[config.mk]
export PLATFORM = ihp-sg13g2
export DESIGN_NAME = spi_txn_ctrl
export DESIGN_NICKNAME = d
export VERILOG_FILES = /design/src/rtl/spi_pkg.sv /design/src/rtl/spi_cs_timer.sv /design/src/rtl/spi_txn_ctrl.sv
export SDC_FILE = /design/constraint.sdc
export NUM_CORES = 1
export LEC_CHECK = 0
export BUFFER_PORTS_ARGS = -buffer_cell sg13g2_buf_2
export CORE_MARGIN = 20
export CORE_UTILIZATION = 46
export CTS_CLUSTER_SIZE = 8
export DETAILED_ROUTE_END_ITERATION = 12
export PLACE_DENSITY_LB_ADDON = 0.05
export SETUP_SLACK_MARGIN = 0.2
export SLEW_MARGIN = 10
export SYNTH_ARGS = -nofsm -noshare
export SYNTH_HDL_FRONTEND = slang
export SYNTH_SLANG_ARGS = --single-unit
[constraint.sdc]
create_clock -name clk -period 3.1 [get_ports clk]
set_clock_uncertainty 0.05 [all_clocks]
set_input_delay 0.155 -clock clk [delete_from_list [all_inputs] [get_ports clk]]
set_output_delay 0.155 -clock clk [all_outputs]
set_load 0.03 [all_outputs]
[src/rtl/spi_pkg.sv]
// Shared constants and FSM encoding for the SPI transaction controller.
package spi_pkg;

  localparam int DSIZE_DEF     = 8;
  localparam int LEN_W_DEF     = 5;
  localparam int CS_SETUP_DEF  = 2;
  localparam int CS_HOLD_DEF   = 2;
  localparam int STALL_MAX_DEF = 16;

  typedef enum logic [2:0] {
    ST_IDLE  = 3'd0,
    ST_SETUP = 3'd1,
    ST_FETCH = 3'd2,
    ST_LOAD  = 3'd3,
    ST_SEND  = 3'd4,
    ST_HOLD  = 3'd5
  } state_t;

  // Width of a counter able to hold the largest of the three timing constants.
  function automatic int tmr_width(input int a, input int b, input int c);
    int m;
    m = a;
    if (b > m) m = b;
    if (c > m) m = c;
    return (m < 2) ? 1 : $clog2(m + 1);
  endfunction

endpackage

[src/rtl/spi_cs_timer.sv]
// Loadable down-counter with zero flag; times CS setup, FIFO stall and CS hold.
module spi_cs_timer #(
  parameter int W = 5
) (
  input  logic         clk,
  input  logic         rst,
  input  logic         load,
  input  logic [W-1:0] load_val,
  input  logic         dec,
  output logic         zero
);

  logic [W-1:0] cnt;

  always_ff @(posedge clk) begin
    if (rst) begin
      cnt <= '0;
    end else if (load) begin
      cnt <= load_val;
    end else if (dec && (cnt != '0)) begin
      cnt <= cnt - W'(1);
    end
  end

  assign zero = (cnt == '0);

endmodule

[src/rtl/spi_txn_ctrl.sv]
// SPI transaction controller: pops bytes from a FIFO, hands them to a byte
// shifter and frames the transfer with chip select setup/hold timing.
module spi_txn_ctrl
  import spi_pkg::*;
#(
  parameter int DSIZE     = DSIZE_DEF,
  parameter int LEN_W     = LEN_W_DEF,
  parameter int CS_SETUP  = CS_SETUP_DEF,
  parameter int CS_HOLD   = CS_HOLD_DEF,
  parameter int STALL_MAX = STALL_MAX_DEF
) (
  input  logic             clk,
  input  logic             rst,
  input  logic             cmd_valid,
  input  logic [LEN_W-1:0] cmd_len,
  output logic             cmd_ready,
  input  logic             fifo_empty,
  output logic             fifo_rd_en,
  input  logic [DSIZE-1:0] fifo_rdata,
  output logic             tx_start,
  output logic [DSIZE-1:0] tx_byte,
  input  logic             tx_done,
  output logic             spi_cs,
  output logic             busy,
  output logic             done,
  output logic             err_underrun,
  output logic [LEN_W-1:0] bytes_sent,
  output logic [2:0]       dbg_state
);

  // Handshake: a command transfers on any cycle with cmd_valid && cmd_ready;
  // cmd_ready is high only in IDLE, so requests while busy are dropped.

  localparam int TW = tmr_width(STALL_MAX, CS_SETUP, CS_HOLD);
  // Loaded one below the cycle count: the zero cycle is the last one counted.
  localparam logic [TW-1:0] SETUP_LD = TW'(CS_SETUP - 1);
  localparam logic [TW-1:0] STALL_LD = TW'(STALL_MAX - 1);
  localparam logic [TW-1:0] HOLD_LD  = TW'(CS_HOLD - 1);

  state_t           state, state_next;
  logic [LEN_W-1:0] remaining, bytes_sent_q;
  logic [DSIZE-1:0] tx_byte_q;
  logic             err_q, done_q, cs_q;
  logic             accept, abort, finish;
  logic             tmr_load, tmr_dec, tmr_zero;
  logic [TW-1:0]    tmr_val;

  assign accept = cmd_valid && (state == ST_IDLE);

  spi_cs_timer #(.W(TW)) u_timer (
    .clk      (clk),
    .rst      (rst),
    .load     (tmr_load),
    .load_val (tmr_val),
    .dec      (tmr_dec),
    .zero     (tmr_zero)
  );

  always_comb begin
    state_next = state;
    fifo_rd_en = 1'b0;
    tx_start   = 1'b0;
    tmr_load   = 1'b0;
    tmr_val    = '0;
    tmr_dec    = 1'b0;
    abort      = 1'b0;
    finish     = 1'b0;
    case (state)
      ST_IDLE:  if (accept && (cmd_len != '0)) state_next = ST_SETUP;
      ST_SETUP: begin
        tmr_dec = 1'b1;
        if (tmr_zero) state_next = ST_FETCH;
      end
      ST_FETCH: begin
        if (!fifo_empty) begin
          fifo_rd_en = 1'b1;
          state_next = ST_LOAD;
        end else if (tmr_zero) begin
          abort      = 1'b1;
          state_next = ST_HOLD;
        end else begin
          tmr_dec = 1'b1;
        end
      end
      ST_LOAD: begin
        tx_start   = 1'b1;
        state_next = ST_SEND;
      end
      ST_SEND:  if (tx_done) state_next = (remaining == LEN_W'(1)) ? ST_HOLD : ST_FETCH;
      ST_HOLD: begin
        tmr_dec = 1'b1;
        if (tmr_zero) begin
          finish     = 1'b1;
          state_next = ST_IDLE;
        end
      end
      default:  state_next = ST_IDLE;
    endcase
    // Every entry into a timed state restarts the shared timer.
    if (state_next != state) begin
      case (state_next)
        ST_SETUP: begin tmr_load = 1'b1; tmr_val = SETUP_LD; end
        ST_FETCH: begin tmr_load = 1'b1; tmr_val = STALL_LD; end
        ST_HOLD:  begin tmr_load = 1'b1; tmr_val = HOLD_LD;  end
        default:  ;
      endcase
    end
  end

  always_ff @(posedge clk) begin
    if (rst) begin
      state        <= ST_IDLE;
      remaining    <= '0;
      bytes_sent_q <= '0;
      tx_byte_q    <= '0;
      err_q        <= 1'b0;
      done_q       <= 1'b0;
      cs_q         <= 1'b0;
    end else begin
      state  <= state_next;
      cs_q   <= (state_next != ST_IDLE);
      done_q <= finish || (accept && (cmd_len == '0));
      if (accept) begin
        remaining    <= cmd_len;
        bytes_sent_q <= '0;
        err_q        <= 1'b0;
      end
      if (abort) err_q <= 1'b1;
      if (state == ST_LOAD) tx_byte_q <= fifo_rdata;
      if ((state == ST_SEND) && tx_done) begin
        bytes_sent_q <= bytes_sent_q + LEN_W'(1);
        remaining    <= remaining - LEN_W'(1);
      end
    end
  end

  // In LOAD the popped byte is passed straight through so it is already valid
  // alongside tx_start; the register then holds it until tx_done.
  assign tx_byte      = (state == ST_LOAD) ? fifo_rdata : tx_byte_q;
  assign cmd_ready    = (state == ST_IDLE);
  assign busy         = (state != ST_IDLE);
  assign spi_cs       = cs_q;
  assign done         = done_q;
  assign err_underrun = err_q;
  assign bytes_sent   = bytes_sent_q;
  assign dbg_state    = state;

endmodule

==> results of run 1 <==
[metrics by stage]
| stage | instance area, sq um | std cells | setup slack, ps |
|---|---|---|---|
| after floorplan | 3320 | 226 | 1650 |
| after global placement | 3600 | 264 | 1580 |
| after detailed placement | 3600 | 264 | 1560 |
| after CTS | 3750 | 276 | 1470 |
| after global routing | 3750 | 276 | 1340 |
| final | 3750 | 276 | 1490 |
[cell families (layout without fill, tap and decap cells)]
family	after synthesis	after routing	synth area share, %
simple gates	82	82	24.4
compound gates	55	55	18.0
flops	29	29	45.6
buf+inv	22	72	6.69
mux	8	8	4.65
other cells	1	29	0.233
xor+xnor	1	1	0.465
[cell type report]
cell class / count / area [sq um] / share of cell area (%)
clock buffer: 9 / 131 / 3.49
clock inverter: 3 / 16.3 / 0.436
inverter: 12 / 65.3 / 1.74
multi-input combinational: 146 / 1480 / 39.6
sequential: 29 / 1420 / 37.9
tie: 29 / 210 / 5.62
timing repair buffer: 48 / 421 / 11.2
[per-layer routing]
metal	vias up	global-route usage (%)	wire length, um
Metal5	-	0	0
Metal2	684	14.0	3000
Metal4	0	0	89
Metal3	14	9.64	2720
Metal1	841	-	-
[Yosys cell counts]
| master | count | area share [%] |
|---|---|---|
| sg13g2_dfrbpq_1 | 29 | 46 |
| sg13g2_a21oi_1 | 21 | 6.1 |
| sg13g2_nor2_1 | 18 | 4.2 |
| sg13g2_and2_1 | 17 | 4.9 |
| sg13g2_o21ai_1 | 17 | 4.9 |
| sg13g2_nand2_1 | 13 | 3.0 |
| sg13g2_inv_1 | 12 | 2.1 |
| sg13g2_mux2_1 | 8 | 4.7 |
| sg13g2_a21o_1 | 6 | 2.4 |
| sg13g2_a221oi_1 | 6 | 2.8 |
| sg13g2_nor2b_1 | 6 | 1.7 |
| sg13g2_a22oi_1 | 5 | 1.7 |
| sg13g2_nand3b_1 | 5 | 2.0 |
| sg13g2_buf_1 | 4 | 0.93 |
| sg13g2_nand3_1 | 4 | 1.2 |
| sg13g2_nor3_1 | 4 | 1.2 |
| sg13g2_buf_4 | 3 | 1.4 |
| sg13g2_buf_8 | 3 | 2.3 |
| sg13g2_nor4_1 | 3 | 1.0 |
| sg13g2_and3_1 | 2 | 0.81 |
| sg13g2_or3_1 | 2 | 0.81 |
| sg13g2_or4_1 | 2 | 0.93 |
| sg13g2_and3_2 | 1 | 0.41 |
| sg13g2_nor2_2 | 1 | 0.35 |
| sg13g2_nor2b_2 | 1 | 0.41 |
| sg13g2_nor4_2 | 1 | 0.70 |
| sg13g2_or2_1 | 1 | 0.29 |
| sg13g2_or2_2 | 1 | 0.35 |
| sg13g2_tiehi | 1 | 0.23 |
| sg13g2_xnor2_1 | 1 | 0.47 |
[sequential cells by signal (all words and copies together) (netlist names)]
name	flops
remaining	5
spi_cs	1
tx_byte_q	8
done	1
dbg_state	3
err_underrun	1
bytes_sent	5
u_timer.cnt	5
[worst min-delay path by stage]
stage,endpoint,cells after the start,startpoint,slack [ps]
floorplan,bytes_sent[3]$_SDFFE_PP0P_,3,rst,220
global placement,bytes_sent[4]$_SDFFE_PP0P_,2,bytes_sent[4]$_SDFFE_PP0P_,260
detailed placement,bytes_sent[4]$_SDFFE_PP0P_,2,bytes_sent[4]$_SDFFE_PP0P_,260
CTS,u_timer.cnt[2]$_SDFFE_PP0P_,2,rst,70
global route,u_timer.cnt[2]$_SDFFE_PP0P_,2,rst,80
finish,u_timer.cnt[2]$_SDFFE_PP0P_,2,rst,70
[power breakdown]
group	switching [uW]	internal [uW]
sequential	27.6	576
clock	91.7	109
combinational	270	170
==> flow_results.org, run 1 <==
** Logic synthesis
- Post-synthesis sequential element count :: 29
- Mapped cell area :: approximately 3100 sq um
- The share of the Yosys chip area taken by registers is about 46%.
- In this run, distinct cell masters in the synthesized netlist total 30.
- Syn. warnings :: 1
- Dividing the synthesized area by the synthesized cell count gives 15.8 sq um.
- The cell count after synthesis came out at between 150 and 200.

** Setup path
- Worst setup path startpoint :: dbg_state[0]$_SDFF_PP0_
- The worst setup path is captured at an output port.
- STA classifies the critical path startpoint as a register.
- Buf/Inv on CP :: 3
- Crit-path most repeated cell :: sg13g2_buf_1
- The kind of cell with the highest combined delay along the critical path is buffers and inverters.
- Worst reg2reg path startpoint :: dbg_state[0]$_SDFF_PP0_
- Measured in cells, the most critical reg-to-reg path has a length of 8.
- Largest fanout on the critical path :: 8
- Critical path's largest stage delay :: about 210 ps
- Data arrival time of the critical path :: 1410 ps
- The setup path with the least slack is of type reg -> out.
- Data required time at the worst endpoint :: just under 3000 ps
- Last element of the critical path :: tx_byte[2]
- Critical path depth :: 6
- Traced cell by cell, the critical path runs through buf_1 > nor2b_1 > nand2_1 > buf_1 > mux2_1 > buf_2.
- On the critical path, the stage with the largest delay is an instance of sg13g2_dfrbpq_1.
- For flop-to-flop paths, the worst setup slack is approximately 1500 ps.
- Reg-to-reg endpoint :: u_timer.cnt[1]$_SDFFE_PP0P_

** Place
- The HPWL after detailed placement is roughly 4600 um.
- The congestion estimate from routability-driven global placement came to 0.481.
- Count of buffers from port buffering :: 40

** Clock tree
- Count of hold-fix buffers inserted at cts :: 0
- Post-CTS Repair Setup Buffers :: 0
- The clock drives 29 sinks.
- CTS max path bufs :: 2
- The clock tree synthesis step divided the H-tree into 3 levels.
- In this run, post-CTS repair resized a total of 0 instances.
- Clock transition at path regs :: 40 ps
- In this run the clock root is driven by a sg13g2_buf_4.
- Clock Latency Late Sink :: 220 ps
- Counting the buffers created by CTS gives 9.
- CTS tree :: built

** Cells and area
- Once layout is complete, the utilization of the core stands at 57.5%.
- Share of cells above drive strength 1 :: about 20%
- Number of filler instances in the final layout :: 384
- After the last flow step, the layout net total stands at between 200 and 300.
- Antenna diodes :: 0
- From synthesis to final layout, the design area changed by 20.1%.
- Commonest non-fill, non-tap cell in the layout :: sg13g2_buf_2
- The library cells used most frequently in the layout, excluding fill and tap cells, are sg13g2_buf_2, sg13g2_dfrbpq_1, sg13g2_tiehi, sg13g2_a21oi_1, sg13g2_nor2_1.

** Floorplanning
- Total I/O pin count :: 41
- X dimension of the die :: around 120 um
- After floorplanning, the core was sized to cover 6520 sq um.
- Once the floorplan was initialized, standard cells occupied between 40% and 50% of the core.
- In this run the vertical extent of the chip is about 120 um.
- The floorplan step defined a die boundary enclosing 15000 sq um.
- During tapcell insertion the tool placed 0 well taps.
- Row cnt :: 21

** Global route
- Via count of the first global-routing pass :: around 1600
- Global routing consumed, over all layers together, between 5 and 6% of the routing resources.
- The first global-routing pass estimated ~9500 um of wire.
- Maximum number of pins on one net before global-route repair :: 9
- Initial antenna violation count :: 0
- The total overflow left after global routing is 0.

** Route
- Drt initial violations :: a little over 60
- After detailed routing, the average wire length per cell comes to 21.1 um.
- Via density per instance :: between 5 and 6
- DRT Pass-1 Iters :: 4
- For this run, design rule violations remaining after detail routing come to 0.
- Count of nets left with antenna violations after detail routing :: 0
- The routed design has 5810 um of wire.
- Via count :: about 1500

** Power
- The worst-case IR drop observed on VDD is ~0.0024 V.
- The analysis attributes to cell leakage a power of about 0.19 uW.
- Post-route total power :: roughly 1200 uW
- For this design the ratio of total power to cell area is roughly 330 nW/um^2.

** Timing
- For the final routed database, the setup TNS stands at 0 ps.
- Fmax :: 621 MHz
- Number of endpoints failing setup at the final stage :: 0
- Number of max-fanout violations in the final report :: 0
- The worst pin sits at a relative slew slack of a little over four fifths.
- The worst path needs approximately 1600 ps of the cycle, external delays included.
- At the pin with the least slew margin, the transition time is roughly 400 ps.
- Final Hold Violating Endpoints :: 0
- Setup repair after global routing left no endpoint under its margin.
- Dividing the final minimum period by the clock period gives between 50% and 60%.
- Worst Hold Slack :: 72.7 ps
- The final count of pins violating max slew is 0.

** Run status
- Run status :: finished, final reports clean

** Worst hold path
- Hold Path Class :: in -> reg

** Flow run
- MaxCap Viol Count :: 0
(Power assumes the default switching activity.)
==> inputs of run 2 (changes only) <==
Settings changed: ABC_AREA set to 1.
Clock period 3.1 ns to 1.55 ns, I/O delays scaled along.
==> flow_results.org, run 2 <==
** Run status
- Run status :: finished, final reports clean

** Cells and area
- Fin nets :: 361 (+23%)
- Leaving out fill and tap cells, the most frequent cell in the layout is sg13g2_buf_2.
- Core utilization of the finished layout :: 68.2% (+11 points)
- Antenna diodes :: 0 (unchanged)
- The register with the most flip-flops in the final layout is tx_byte_q.
- The final non-filler cell total came to 348 (+26%).
- Flip-flop count of the largest register, all copies and words added :: 8 (unchanged)
- Leaving out fill and tap cells, the most frequent cells in the layout are sg13g2_buf_2, sg13g2_inv_1, sg13g2_nor2_1, sg13g2_buf_1, sg13g2_tiehi.
- Share of cells above drive strength 1 :: 30.2% (+11 points)
- Area added between synthesis and finish :: 36.2%

** Setup path
- The critical path goes through nor2_2 > nand3_1 > buf_1 > buf_2 > buf_1 > buf_1 > buf_1 > buf_1 > buf_2 > inv_4 > nand2_2 > nand3_1 > nand2_1 > nand2_1 > nor2b_1.
- Crit-path most repeated cell :: sg13g2_buf_1
- The worst register-to-register path ends at u_timer.cnt[4]$_SDFFE_PP0P_.
- Largest fanout on the critical path :: 4 (-4)
- Setup slack, reg-to-reg :: 150 ps (-1380 ps)
- The kind of cell with the highest combined delay along the critical path is buffers and inverters.
- Data arrival time of the critical path :: 1460 ps (+50 ps)
- The endpoint required time on the critical path was 1610 ps (-1280 ps).
- The length in cells of the worst reg-to-reg path is 15 (+7).
- The worst setup path is launched from a register.
- The buffering stage count on the worst path with inverters included is 8 (+5).
- Among all stages on the critical path, the largest delay is contributed by sg13g2_dfrbpq_2.
- Worst reg2reg path startpoint :: u_timer.cnt[0]$_SDFFE_PP0P_
- Type of the worst setup path :: reg -> reg
- Worst setup EP type :: register
- Critical path's largest stage delay :: 190 ps (-20 ps)

** Worst hold path
- The tightest min-delay check is of the in -> reg type.
- The number of cells on the worst hold path was 3 (+1).
- The worst hold path begins at cmd_len[0].
- The worst hold path terminates at remaining[0]$_SDFFE_PP0P_.

** Global route
- The overall track demand over capacity in global routing was 6.21% (+0.43 points).
- Global-route wire length before repair :: 9910 um (+4.4%)
- The initial antenna violation count is 0 (unchanged).
- The leftover overflow at the end of global routing is 0 (unchanged).
- The number of global-route vias before repair came to 1664 (+2.7%).
- Maximum number of pins on one net before global-route repair :: 9 (unchanged)

** Logic synthesis
- For this run, the leading register cell type out of synthesis is sg13g2_dfrbpq_1.
- The post-synthesis area per instance came to 13.3 sq um (-16%).
- Yosys attributes the largest share of cell area to sg13g2_dfrbpq_1, sg13g2_nand2_1, sg13g2_nor2_1.
- The area share of the largest cell type after synthesis came to 46.0% (+0.43 points).
- Post-synthesis sequential element count :: 29 (unchanged)
- The proportion of synthesized chip area in sequential cells came to 46.0% (+0.43 points).
- The commonest cells after synthesis are sg13g2_inv_1, sg13g2_nand2_1, sg13g2_nor2_1.
- Number of distinct library cells after synthesis :: 24 (-20%)
- Gate count of the mapped netlist :: 233 (+18%)
- The number of warning messages in the yosys log is 1 (unchanged).
- Post-synthesis cell type with the largest combined area :: sg13g2_dfrbpq_1
- Mapped cell area :: 3090 sq um (-0.93%)

** Power
- Sw Ratio :: 33.6% (+2.4 points)
- The maximum VDD drop was 0.00637 V (+160%).
- The net switching component of the power was 966 uW (+150%).
- The sequential group share of total power is 44.0% (-4.6 points).
- Clock power share :: 15.4% (-0.7 points)
- Static Leakage :: 0.143 uW (-23%)
- Combinational share of power :: 40.6% (+5.3 points)
- The cell internal power dissipation is 1910 uW (+120%).
- PwrDens :: 682 nW/um^2 (+110%)

** Place
- Final estimated routing congestion in global placement :: 0.521 (+8.2%)
- Dpl cells :: 308 (+17%)
- The number of buffer cells added on primary ports is 40 (unchanged).
- The post-detailed-placement half-perimeter wirelength came to 4790 um (+4.0%).

** Route
- The number of routed nets with antenna violations is 0 (unchanged).
- Via count :: 1727 (+12%)
- The wire length reported by the detailed router is 6530 um (+12%).
- Via density per instance :: 4.96 (-11%)
- Wire length per cell :: 18.8 um (-11%)
- The first-iteration detailed-routing DRC count is 68 (+11%).
- Total DRC errors in the routed layout :: 0 (unchanged)
- The detailed-router iteration count before antenna repair was 4 (unchanged).

** Floorplanning
- The placeable core area came to 6170 sq um (-5.3%).
- The total die area is 14900 sq um (-0.62%).
- The overall die width was 122 um (-0.31%).
- The initial core utilization came to 50.1% (+2.2 points).
- Total I/O pin count :: 41 (unchanged)
- The number of placement rows was 20 (-4.8%).
- The vertical extent of the die is 122 um (-0.31%).
- Tapcells :: 0 (unchanged)

** Flow run
- The total of max-cap violations is 0 (unchanged).

** Timing
- Final-layout setup total negative slack :: 0 ps (unchanged)
- Final critical path time including I/O delays and setup :: approximately 1400 ps
- Number of endpoints failing setup at the final stage :: 0 (unchanged)
- The slew of the pin with the lowest slew margin was 155 ps (-241 ps).
- Slew margin rel. :: 93.8% (+9.6 points)
- The number of max-fanout violations in the final report was 0 (unchanged).
- The final count of pins violating max slew is 0 (unchanged).
- RSZ-0062 raised after global routing :: yes
- Final Hold Violating Endpoints :: 0 (unchanged)
- Of the available clock period, the critical path in the final layout requires 90.4%.
- Derived from the worst setup path, the maximum achievable clock frequency is roughly 700 MHz.

** Clock tree
- The total CTS buffers came to 9 (unchanged).
- The number of levels the H-tree was split into came to 3 (unchanged).
- CTS max path bufs :: 2 (unchanged)
- Clock Latency Late Sink :: 220 ps (about the same)
- TritonCTS Sinks :: 29 (unchanged)
- TritonCTS built the clock tree.
- CTS placed an instance of sg13g2_buf_4 at the clock tree root.
- Clock transition at path regs :: 40 ps (about the same)
## run 2: how the worst max path moves through the flow
stage,start,to,slack (ps),cells past startpoint
global route,u_timer.cnt[0]$_SDFFE_PP0P_,u_timer.cnt[4]$_SDFFE_PP0P_,80,15
global placement,u_timer.cnt[0]$_SDFFE_PP0P_,u_timer.cnt[3]$_SDFFE_PP0P_,70,10
finish,u_timer.cnt[0]$_SDFFE_PP0P_,u_timer.cnt[4]$_SDFFE_PP0P_,150,15
detailed placement,u_timer.cnt[0]$_SDFFE_PP0P_,u_timer.cnt[0]$_SDFFE_PP0P_,50,9
floorplan,dbg_state[1]$_SDFF_PP0_,u_timer.cnt[4]$_SDFFE_PP0P_,110,13
CTS,u_timer.cnt[1]$_SDFFE_PP0P_,u_timer.cnt[0]$_SDFFE_PP0P_,210,11
## run 2: logic make-up after synthesis
kind of cell	after synthesis	share of synthesized area [%]
other	1	0.235
buffers and inverters	41	7.52
and+or+nand+nor	116	31.4
AOI/OAI and AO/OA	43	13.4
DFF	29	46.0
xor gates and xnor gates	3	1.41
## run 2: power groups by stage
stage,Clock [uW],Combinational [uW],Sequential [uW]
final,442,1170,1260
after global routing,493,1280,1280
after CTS,457,1040,1260
after detailed placement,0,906,1260
after global placement,0,892,1260
after floorplan,0,649,1280
## run 2: tightest hold or removal path, cell delays in order
cell	delay (ps)
sg13g2_buf_2	60
sg13g2_nor2_1	60
sg13g2_nor4_1	50
## run 2: routing by layer
| metal | wire length (um) | part of all wire (%) | vias up | global-route usage, % |
|---|---|---|---|---|
| Metal5 | 0 | 0 | - | 0 |
| Metal4 | 204 | 3.1 | 0 | 0 |
| Metal3 | 2600 | 40 | 38 | 9.30 |
| Metal2 | 3720 | 57 | 732 | 16.4 |
| Metal1 | - | - | 957 | - |
## run 2: cell type report
type	count	area [sq um]
multi-input cells	162	1530
clock buffers	13	160
inverters	37	216
clock inverters	3	16.3
flip-flops and latches	29	1430
fillers	329	1960
repair buffers	75	650
tie cells	29	210
## run 2: what timing repair did
item                                    4_1_cts  5_1_grt
setup buffers                                15        8
endpoints found under the hold margin         2        0
hold buffers                                  1        0
gates resized for setup                       9       24
pin swaps                                     7        8
gates cloned                                  0        0
endpoints found under the setup margin       12       16
## run 2: per-stage QoR
stage                     power, uW  worst slack [ps]  instance area [sq um]  hold slack [ps]
after floorplan                1930               115                   3320             91.1
after global placement         2150              65.9                   3730              226
after detailed placement       2170              49.2                   3730              227
after CTS                      2750               208                   4070             9.83
after global routing           3050              75.1                   4210             16.6
final                          2870               149                   4210             12.1
